===== src/rtl/flopr_pipe_if.sv =====
// Handshake bus for flopr_pipe: upstream valid/ready/data, downstream valid/ready/data,
// plus flush and occupancy.
interface flopr_pipe_if #(
  parameter int unsigned WIDTH = 32
);
  logic             flush;
  logic             in_valid;
  logic             in_ready;
  logic [WIDTH-1:0] in_data;
  logic             out_valid;
  logic             out_ready;
  logic [WIDTH-1:0] out_data;
  logic [1:0]       count;

  modport master (
    output flush, in_valid, in_data, out_ready,
    input  in_ready, out_valid, out_data, count
  );

  modport slave (
    input  flush, in_valid, in_data, out_ready,
    output in_ready, out_valid, out_data, count
  );
endinterface


===== src/rtl/flopr_pipe.sv =====
// Two-entry skid-buffered pipeline register with fully registered valid/ready,
// synchronous flush and asynchronous active-low reset.
module flopr_pipe #(
  parameter int unsigned      WIDTH     = 32,
  parameter logic [WIDTH-1:0] RESET_VAL = WIDTH'(32'h0000_0000)
) (
  input logic         clk,
  input logic         rst,
  flopr_pipe_if.slave bus
);

  // State encoding doubles as the occupancy count.
  localparam logic [1:0] EMPTY = 2'd0;
  localparam logic [1:0] BUSY  = 2'd1;
  localparam logic [1:0] FULL  = 2'd2;

  logic [1:0]       state;
  logic [1:0]       state_nx;
  logic [WIDTH-1:0] main_q;
  logic [WIDTH-1:0] main_nx;
  logic [WIDTH-1:0] skid_q;
  logic [WIDTH-1:0] skid_nx;
  logic             in_ready_q;
  logic             out_valid_q;
  logic             accept_c;
  logic             drain_c;

  assign accept_c = bus.in_valid & in_ready_q;
  assign drain_c  = out_valid_q & bus.out_ready;

  // Next-state and datapath selection; flush overrides everything.
  always_comb begin
    state_nx = state;
    main_nx  = main_q;
    skid_nx  = skid_q;
    if (bus.flush) begin
      state_nx = EMPTY;
      main_nx  = RESET_VAL;
      skid_nx  = RESET_VAL;
    end else begin
      case (state)
        EMPTY: begin
          if (accept_c) begin
            state_nx = BUSY;
            main_nx  = bus.in_data;
          end
        end
        BUSY: begin
          if (accept_c && drain_c) begin
            main_nx = bus.in_data;
          end else if (accept_c) begin
            state_nx = FULL;
            skid_nx  = bus.in_data;
          end else if (drain_c) begin
            state_nx = EMPTY;
          end
        end
        FULL: begin
          if (drain_c) begin
            state_nx = BUSY;
            main_nx  = skid_q;
          end
        end
        default: state_nx = EMPTY;
      endcase
    end
  end

  // in_ready is kept separately so it stays low until the first edge after reset.
  always_ff @(posedge clk or negedge rst) begin
    if (!rst) begin
      state       <= EMPTY;
      main_q      <= RESET_VAL;
      skid_q      <= RESET_VAL;
      in_ready_q  <= 1'b0;
      out_valid_q <= 1'b0;
    end else begin
      state       <= state_nx;
      main_q      <= main_nx;
      skid_q      <= skid_nx;
      in_ready_q  <= (state_nx != FULL);
      out_valid_q <= (state_nx != EMPTY);
    end
  end

  assign bus.in_ready  = in_ready_q;
  assign bus.out_valid = out_valid_q;
  assign bus.out_data  = main_q;
  assign bus.count     = state;

endmodule


===== src/flat_wrapper.sv =====
// flat-port wrapper written by rule: the top's interface ports become plain ports
module flopr_pipe_flat 
#(
  parameter int unsigned      WIDTH     = 32,
  parameter logic [WIDTH-1:0] RESET_VAL = WIDTH'(32'h0000_0000)
)
  (clk, rst, bus_flush, bus_in_valid, bus_in_data, bus_out_ready, bus_in_ready, bus_out_valid, bus_out_data, bus_count);
  flopr_pipe_if #(.WIDTH(WIDTH)) bus_i ();
  input logic clk;
  input logic rst;
  input wire logic [$bits(bus_i.flush)-1:0] bus_flush;
  input wire logic [$bits(bus_i.in_valid)-1:0] bus_in_valid;
  input wire logic [$bits(bus_i.in_data)-1:0] bus_in_data;
  input wire logic [$bits(bus_i.out_ready)-1:0] bus_out_ready;
  output wire logic [$bits(bus_i.in_ready)-1:0] bus_in_ready;
  output wire logic [$bits(bus_i.out_valid)-1:0] bus_out_valid;
  output wire logic [$bits(bus_i.out_data)-1:0] bus_out_data;
  output wire logic [$bits(bus_i.count)-1:0] bus_count;
  assign bus_i.flush = bus_flush;
  assign bus_i.in_valid = bus_in_valid;
  assign bus_i.in_data = bus_in_data;
  assign bus_i.out_ready = bus_out_ready;
  assign bus_in_ready = bus_i.in_ready;
  assign bus_out_valid = bus_i.out_valid;
  assign bus_out_data = bus_i.out_data;
  assign bus_count = bus_i.count;
  flopr_pipe #(.WIDTH(WIDTH), .RESET_VAL(RESET_VAL)) u_core (.clk(clk), .rst(rst), .bus(bus_i));
endmodule

===== config.mk =====
export PLATFORM = asap7
export DESIGN_NAME = flopr_pipe_flat
export DESIGN_NICKNAME = d
export VERILOG_FILES = /design/src/rtl/flopr_pipe_if.sv /design/src/rtl/flopr_pipe.sv /design/src/flat_wrapper.sv
export SDC_FILE = /design/constraint.sdc
export NUM_CORES = 1
export LEC_CHECK = 0
export ABC_AREA = 1
export BUFFER_PORTS_ARGS = -buffer_cell BUFx2_ASAP7_75t_R
export CAP_MARGIN = 15
export CORE_MARGIN = 2.5
export CORE_UTILIZATION = 30
export CORNER = BC
export DETAILED_ROUTE_END_ITERATION = 10
export GPL_TIMING_DRIVEN = 1
export PLACE_DENSITY_LB_ADDON = 0.2
export SKIP_LAST_GASP = 1
export SLEW_MARGIN = 5
export SYNTH_ARGS = -nofsm -noshare
export SYNTH_HDL_FRONTEND = slang
export SYNTH_SLANG_ARGS = --single-unit
export TNS_END_PERCENT = 1

===== constraint.sdc =====
# times in ps, capacitances in fF
create_clock -name clk -period 243 [get_ports clk]
set_input_delay 12.15 -clock clk [delete_from_list [all_inputs] [get_ports clk]]
set_output_delay 12.15 -clock clk [all_outputs]
set_load 10 [all_outputs]

==> results.yml, run 1 <==
timing:
  timing.final.max_slew_violations: 0
  clock_skew_ps: 2.11
  timing.hold.ws_ps: -0.198
  tightest_slew_ps: 130
  timing.slew.headroom_pct: 59.5
  tns_ps: 0
  timing_hold_violations_final: 2
  rsz0062_at_grt: "false"
  post-route-min-period_ps: 229
  period_share_pct: 94.4
  setup_viol: 0
  timing.fmax_mhz: 4360
placement:
  gp_congestion: 0.511
  dpl_cell_area_sq_um: 68.5
  hpwl_um: 964
  io_buffers: 72
routing:
  m4_length_um: 97
  dr.pass1.iters: 3
  drt_iter0_markers: 47
  ant_nets: 0
  drt_wl_total_um: 1330
  wl_per_cell_um: 1.87
  m3_wirelength_um: 605
  vias: 4037
  drt-m2-wl_um: 560
  drc: 0
  vias_per_cell: 5.69
critical_path:
  cp-start-kind: "flip-flop"
  critPathRequiredTime_ps: 283
  reg2reg_to: "u_core.skid_q[5]"
  r2r_setup_slack_ps: 14
  crit_fanout: 33
  worstPathArrival_ps: 270
  r2r_cells: 5
  endpoint_kind: "flip-flop"
  critical_path_class: "reg -> reg"
  timing.rr.start: "u_core.bus.count[1]"
floorplan:
  core-area_sq_um: 192
  start_util_pct: 30.7
  rows: 51
  dieArea_sq_um: 361
  die_h_um: 19.0
  die_w_um: 19.0
  io_pins: 73
worst_hold_path:
  min_path_type: "in -> async"
clocking:
  cts_buffers: 9
  postCtsSetupBuffers: 0
  cts_root_buf: "BUFx4"
  cts_sinks: 68
  clk_latency_ps: 46
  htree_levels: 3
  path_clk_slew_ps: 18
  clock_path_buffers: 2
  cts_tree: "done"
global_routing:
  grt_start_max_net_pins: 45
  gr-usage-m2_pct: 10.4
  overflow: 0
  grt_pass1_wl_um: 2130
  grt_busiest_layer: "M2"
  first_global_vias: 3950
  track_usage_pct: 4.58
  grtUsagem4_pct: 1.66
  m3_usage_pct: 8.65
yosys:
  synth_adder_area_share_pct: 0
  synth_comb_area_leader: "compound AO/OA/AOI/OAI gates"
  synthSimpleGateAreaFrac_pct: 23.2
  ys_ff_latch: 68
  synth_compound_area_share_pct: 23.3
  yosys_warnings: 1
  ys_types: 20
  synth_area_per_cell_sq_um: 0.147
  syn_inst: 399
  synthXorXnorAreaFrac_pct: 0.273
  synth_area_sq_um: 58.8
  synth.yosys.seq_area_share_pct: 43.8
layout:
  nets: 639
  fillers: 1016
  design_area_sq_um: 75.4
  num_antenna_cells: 0
  layout_common_cells: "BUFx2 (140), OAI21x1 (99), DFFASRHQNx1 (68), TIEHIx1 (68), INVx1 (56)"
  drive_gt1_share_pct: 29.3
  area_delta_synth_final_pct: 28.2
  layout_commonest_cell: "BUFx2"
pwr:
  power.internal_mw: 0.859
  pwr-share-clk_pct: 20.7
  switchingPower_mw: 0.857
  power_frac_comb_pct: 51.4
  vdd_drop_max_uv: 6440
  switching_share_pct: 50.0
  p_leak_nw: 33.1
  p_seq_share_pct: 27.9
  cellPowerDensity_nw_per_um2: 22800
run:
  maxCapViolations: 0
outcome:
  outcome: "finished with violations"
  failed_checks: "negative hold slack"
[sequential cells by signal, indices dropped and copies added, names as in the netlist]
name and cells:
u_core.bus.out_data 32, u_core.skid_q 32, u_core.bus.in_ready 1, u_core.bus.out_valid 1, u_core.bus.count 2
[worst max path at each step]
stage | startpoint | endpoint | slack (ps) | cells after the start
after floorplan | u_core.bus.in_ready | u_core.skid_q[10] | 45 | 7
after global placement | u_core.bus.count[1] | u_core.skid_q[6] | 31 | 5
after detailed placement | u_core.bus.count[1] | u_core.skid_q[7] | 28 | 5
after CTS | u_core.bus.count[1] | u_core.skid_q[0] | 26 | 5
after global routing | u_core.bus.count[1] | u_core.skid_q[5] | 7 | 5
final | u_core.bus.count[1] | u_core.skid_q[5] | 14 | 5
[per-stage QoR]
stage	instances	power [mW]	hold WS (ps)	setup WS, ps	utilization (%)
CTS	709	1.74	1.50	25.9	39.3
global placement	626	1.36	26.9	31.2	35.7
global route	709	1.78	1.00	7.11	39.3
detailed placement	626	1.36	26.5	28.1	35.7
floorplan	466	1.22	-4.75	45.4	-
finish	709	1.72	-0.198	13.7	39.3
[power groups by stage]
stage / Combinational (mW) / Clock, mW / Sequential [mW]
2_1_floorplan: 0.744 / 0 / 0.479
3_3_place_gp: 0.870 / 0 / 0.488
3_5_place_dp: 0.872 / 0 / 0.489
4_1_cts: 0.898 / 0.362 / 0.480
5_1_grt: 0.927 / 0.372 / 0.484
6_report: 0.882 / 0.356 / 0.479
[worst max-delay path, cell delays in order (launching register included)]
cell and delay [ps]:
DFFASRHQNx1 71, NAND2x1 28, NOR2x2 10, BUFx3 44, NAND3x1 38, OAI21x1 12
[what timing repair did]
item / CTS / global route
setup endpoints to repair: 0 / 0
hold buffers: 67 / 0
resized for setup: 0 / 0
hold endpoints to repair: 88 / 0
[layer usage]
metal  share of wire, %  vias to the layer above
M1                    -                     1602
M2                   42                     2218
M3                   46                      159
M4                  7.3                       58
M5                  4.6                        0
M6                    0                        0
M7                    0                        -
[cells in the mapped netlist]
master | count | area share (%)
BUFx4f | 9 | 1.8
BUFx3 | 7 | 1.0
INVx2 | 1 | 0.099
AOI21x1 | 18 | 3.6
TIEHIx1 | 1 | 0.074
OAI21x1 | 99 | 20
DFFASRHQNx1 | 68 | 44
NOR2x1 | 32 | 4.8
INVx1 | 56 | 4.2
NAND2x1 | 55 | 8.2
AO21x1 | 1 | 0.15
BUFx12f | 1 | 0.45
AND2x2 | 2 | 0.30
BUFx2 | 7 | 0.87
BUFx4 | 1 | 0.17
NOR2x2 | 3 | 0.74
NAND3x1 | 32 | 8.7
NAND2x2 | 2 | 0.50
BUFx6f | 3 | 0.74
XOR2x2 | 1 | 0.27
[area by class of cell]
type,count,area [sq um],share of cell area (%)
Sequential cell,68,25.8,34.2
Clock inverter,2,0.146,0.193
Clock buffer,14,1.87,2.47
Tie cell,68,2.97,3.94
Multi-Input combinational cell,245,27.5,36.5
Timing Repair Buffer,153,11.6,15.4
Inverter,57,2.51,3.32
Tap cell,102,2.97,3.94
[logic make-up (layout without fill, tap and decap cells)]
logic type | Yosys count | count (layout)
AO/OA/AOI/OAI | 118 | 118
XOR/XNOR | 1 | 1
flip-flops | 68 | 68
buffers and inverters | 85 | 226
other | 1 | 68
AND/OR/NAND/NOR | 126 | 126
Note: power is estimated with default switching activity, not from simulation.
==> run 2, diff against run 1 <==
- CELL_PAD_IN_SITES_DETAIL_PLACEMENT: unset -> 1
- CELL_PAD_IN_SITES_GLOBAL_PLACEMENT: unset -> 2
==> run 2 against run 1 <==
First-iteration DRC count is 43% higher. Global-route usage grew 0.41 points. Total power fell by 0.33%. Largest cell class unchanged. The flow now finishes without violations. Cell count is 0.14% higher. Clock power decreased by 4%. Core utilization is essentially flat. Sequential share of layout area about the same.
==> results.yml, run 2 (synthesis results as in run 1) <==
layout:
  design_area_sq_um: 75.4
  nets: 641
  layout_commonest_cell: "BUFx2"
  num_antenna_cells: 0
  area_delta_synth_final_pct: 28.1
  post-route-util_pct: 39.3
  drive_gt1_share_pct: 29.4
  layout_common_cells: "BUFx2 (142), OAI21x1 (99), DFFASRHQNx1 (68), TIEHIx1 (68), INVx1 (56)"
clocking:
  clk_latency_ps: 47
  clock_path_buffers: 2
  cts_tree: "done"
  post_cts_resized: 0
  cts_sinks: 68
  htree_levels: 3
  cts_root_buf: "BUFx4"
  path_clk_slew_ps: 18
  cts_buffers: 9
routing:
  vias: 4159
  drt_iter0_markers: 67
  vias_per_cell: 5.86
  wl_per_cell_um: 2.01
  ant_nets: 0
  drc: 0
  drt_wl_total_um: 1430
  dr.pass1.iters: 4
critical_path:
  timing.rr.start: "u_core.bus.count[1]"
  endpoint_kind: "output pin"
  r2r_setup_slack_ps: 36
  crit_path_cell_trace: "INVx2 > BUFx3 > BUFx2"
  r2r_cells: 6
  worstPathArrival_ps: 203
  max_stage_delay_ps: 57
  critPathRequiredTime_ps: 231
  startpoint: "u_core.bus.count[0]"
  crit_slowest_cell: "DFFASRHQNx1"
  crit_fanout: 11
  critical_path_class: "reg -> out"
  reg2reg_to: "u_core.bus.out_data[27]"
  cp-start-kind: "flip-flop"
global_routing:
  grt_busiest_layer: "M2"
  track_usage_pct: 4.99
  overflow: 0
  grtUsagem4_pct: 1.54
  grt_start_max_net_pins: 43
  gr-usage-m2_pct: 11.0
  first_global_vias: 4267
  grt_pass1_wl_um: 2290
  m3_usage_pct: 9.94
floorplan:
  dieArea_sq_um: 361
  start_util_pct: 30.7
  io_pins: 73
  rows: 51
  core-area_sq_um: 192
  die_w_um: 19.0
  die_h_um: 19.0
timing:
  timing.fmax_mhz: 4640
  rsz0062_at_grt: "false"
  timing.final.max_slew_violations: 0
  post-route-min-period_ps: 216
  clock_skew_ps: 2.56
  period_share_pct: 88.7
  tns_ps: 0
  timing_hold_violations_final: 0
  tightest_slew_ps: 93.9
  setup_viol: 0
  timing.slew.headroom_pct: 70.7
placement:
  io_buffers: 72
  gp_congestion: 0.510
  hpwl_um: 1020
  dpl_cell_area_sq_um: 68.6
pwr:
  vdd_drop_max_uv: 4800
  pwr-share-clk_pct: 19.9
  power.internal_mw: 0.852
  power_frac_comb_pct: 52.0
  cellPowerDensity_nw_per_um2: 22700
  p_leak_nw: 33.1
  switching_share_pct: 50.2
  p_seq_share_pct: 28.1
  switchingPower_mw: 0.859
worst_hold_path:
  hold_start: "bus_in_data[21]"
  min_path_type: "in -> reg"
  hold_path_depth: 6
  hold_end: "u_core.bus.out_data[21]"
outcome:
  outcome: "finished, final reports clean"
run:
  maxCapViolations: 0
[run 2: cell count changes in the layout (fill, tap and decap cells not counted), sizes merged]
| cell | change |
|---|---|
| INV | -2 |
| BUF | +3 |
[run 2: metal layers]
layer	vias to the layer above	part of all wire (%)	wire, um
M7	-	0	0
M6	0	0	0
M5	0	4.3	61
M4	55	5.2	74
M3	153	49	698
M2	2346	42	596
M1	1605	-	-
[run 2: worst max path at each step]
stage                                    to
after floorplan           u_core.skid_q[10]
after global placement     u_core.skid_q[0]
after detailed placement   u_core.skid_q[6]
after CTS                      bus_count[0]
after global routing           bus_count[0]
final                          bus_count[0]
[run 2: worst max-delay path, delay by kind of cell, from the launching register on]
family | cells | cell delay, ps
DFF | 1 | 57
buffers and inverters | 3 | 95
[run 2: power groups by stage]
stage          sequential, mW  combinational (mW)  clock [mW]
2_1_floorplan           0.479               0.744           0
3_3_place_gp            0.489               0.874           0
3_5_place_dp            0.490               0.879           0
4_1_cts                 0.481               0.906       0.346
5_1_grt                 0.486               0.935       0.358
6_report                0.480               0.890       0.340
[run 2: stage by stage]
stage	power [mW]	cells	setup WS (ps)	hold WS (ps)
2_1_floorplan	1.22	466	45.4	-4.75
3_3_place_gp	1.36	627	43.6	30.0
3_5_place_dp	1.37	627	42.6	30.3
4_1_cts	1.73	710	25.9	1.62
5_1_grt	1.78	710	19.5	2.05
6_report	1.71	710	27.4	2.82
[run 2: layout make-up]
cell class	count	area [sq um]
clock buffer	15	1.88
fill	1189	116
timing repair buffer	155	11.8
tap	102	2.97
sequential	68	25.8
tie	68	2.97
inverter	57	2.51
multi-input combinational	245	27.5
[run 2: repair_timing]
item / CTS / global route
endpoints found under the hold margin: 90 / 0
setup buffers: 0 / 0
hold buffers: 68 / 0
==> run 3, diff against run 2 <==
- clock period: 243 -> 212 ps (I/O delays scaled with it)
==> run 3 against run 2 <==
The run now ends with negative hold slack unresolved. Hold slack worse by 3.9 ps. Core utilization is 0.33 points higher. Register-to-register slack worse by 25 ps. Worst setup slack worse by 17 ps. Sequential share of layout area is 0.29 points lower. Critical path depth is 4 higher. Clock-buffer cell count stayed put. Wire length is 1.0% higher. Total power is 16% higher. Sequential cell count stayed put. Via count is 0.41% lower. Largest cell class unchanged. Highest routed layer unchanged.
==> results.yml, run 3 (synthesis results as in run 1) <==
outcome:
  outcome: "finished with violations"
  failed_checks: "negative hold slack"
critical_path:
  worstPathArrival_ps: 244
  critical_path_class: "reg -> reg"
  cp-start-kind: "flip-flop"
  crit_slowest_cell: "DFFASRHQNx1"
  crit_path_cell_trace: "INVx1 > NAND2x1 > BUFx6f > NAND2x1 > OAI21x1 > OAI21x1 > NOR2x1"
  crit_fanout: 30
  endpoint_kind: "flip-flop"
  critPathRequiredTime_ps: 255
  max_stage_delay_ps: 67
global_routing:
  first_global_vias: 4161
  grt_start_max_net_pins: 34
  grt_pass1_wl_um: 2300
  track_usage_pct: 5.01
  overflow: 0
floorplan:
  die_w_um: 19.0
  start_util_pct: 30.7
  core-area_sq_um: 192
  rows: 51
  die_h_um: 19.0
  io_pins: 73
  dieArea_sq_um: 361
clocking:
  clk_latency_ps: 47
  cts_buffers: 9
  htree_levels: 3
  cts_sinks: 68
  cts_tree: "done"
  post_cts_resized: 0
  path_clk_slew_ps: 16
  cts_root_buf: "BUFx4"
  clock_path_buffers: 2
routing:
  drt_iter0_markers: 60
  ant_nets: 0
  drt_wl_total_um: 1450
  vias_per_cell: 5.79
  vias: 4142
  dr.pass1.iters: 4
  wl_per_cell_um: 2.02
  drc: 0
timing:
  clock_skew_ps: 2.26
  post-route-min-period_ps: 201
  tightest_slew_ps: 138
  timing.hold.ws_ps: -1.07
  rsz0062_at_grt: "false"
  timing.fmax_mhz: 4970
  timing.slew.headroom_pct: 57.0
  timing.final.max_slew_violations: 0
  period_share_pct: 94.9
  tns_ps: 0
  setup_viol: 0
  timing_hold_violations_final: 10
placement:
  dpl_cell_area_sq_um: 68.9
  io_buffers: 72
  hpwl_um: 1020
  gp_congestion: 0.510
pwr:
  vdd_drop_max_uv: 5260
  power.internal_mw: 0.996
  power_frac_comb_pct: 52.5
  p_seq_share_pct: 27.6
  p_leak_nw: 33.6
  pwr-share-clk_pct: 19.9
  cellPowerDensity_nw_per_um2: 26100
  switching_share_pct: 49.8
  switchingPower_mw: 0.988
layout:
  ff_latch_area_sq_um: 25.8
  drive_gt1_share_pct: 30.0
  multi_input_area_sq_um: 27.5
  layout_commonest_cell: "BUFx2"
  fillers: 1202
  nets: 646
  num_antenna_cells: 0
  area_delta_synth_final_pct: 29.2
  design_area_sq_um: 76.0
  layout_common_cells: "BUFx2 (142), OAI21x1 (99), DFFASRHQNx1 (68), TIEHIx1 (68), INVx1 (56)"
run:
  maxCapViolations: 0
worst_hold_path:
  min_path_type: "in -> async"
-- run 3: repair_timing --
| item | in CTS | in global routing |
|---|---|---|
| endpoints found under the hold margin | 96 | 0 |
| setup buffers | 0 | 2 |
| hold buffers | 69 | 0 |
| setup endpoints to repair | 0 | 1 |
-- run 3: worst paths after layout --
| check | cells past startpoint | slack [ps] | to | from |
|---|---|---|---|---|
| hold / removal | 2 | -1 | u_core.skid_q[16] | rst |
| min in group clk | 6 | 2 | u_core.bus.out_data[26] | bus_in_data[26] |
| setup / recovery | 7 | 11 | u_core.bus.out_data[7] | u_core.bus.count[1] |
| setup reg to reg | 7 | 11 | u_core.bus.out_data[7] | u_core.bus.count[1] |
| max in group asynchronous | 3 | 151 | u_core.skid_q[20] | rst |
| hold reg to reg | 1 | 38 | u_core.skid_q[31] | u_core.skid_q[31] |
-- run 3: power groups by stage --
| stage | sequential, mW | clock [mW] | combinational [mW] |
|---|---|---|---|
| 4_1_cts | 0.552 | 0.403 | 1.05 |
| 6_report | 0.548 | 0.394 | 1.04 |
| 3_3_place_gp | 0.561 | 0 | 1.01 |
| 3_5_place_dp | 0.562 | 0 | 1.02 |
| 2_1_floorplan | 0.549 | 0 | 0.852 |
| 5_1_grt | 0.554 | 0.419 | 1.09 |
-- run 3: cell type report --
cell class	instances	share of cell area (%)
clock buffers	15	2.53
inverters	57	3.30
multi-input cells	245	36.2
flip-flops and latches	68	33.9
well taps	102	3.91
tie cells	68	3.91
repair buffers	160	16.2
-- run 3: routing by layer --
layer  global-route usage, %  wire length [um]
M7                         0                 0
M6                         0                 0
M5                      1.87                59
M4                      1.67                83
M3                      9.96               705
M2                      10.9               596
-- run 3: worst max-delay path, delay by kind of cell (launching register included) --
family                 cells  cell delay, ps
buffers and inverters      2              39
AO/OA/AOI/OAI              2              26
flip-flops                 1              67
AND/OR/NAND/NOR            3              42
-- run 3: stage by stage --
stage / total power, mW / setup slack, ps / utilization [%] / cells
4_1_cts: 2.00 / 2.37 / 39.6 / 713
3_3_place_gp: 1.57 / 24.8 / 35.9 / 629
6_report: 1.98 / 10.8 / 39.6 / 715
2_1_floorplan: 1.40 / 14.4 / - / 466
5_1_grt: 2.06 / 5.37 / 39.6 / 715
3_5_place_dp: 1.58 / 22.0 / 35.9 / 629
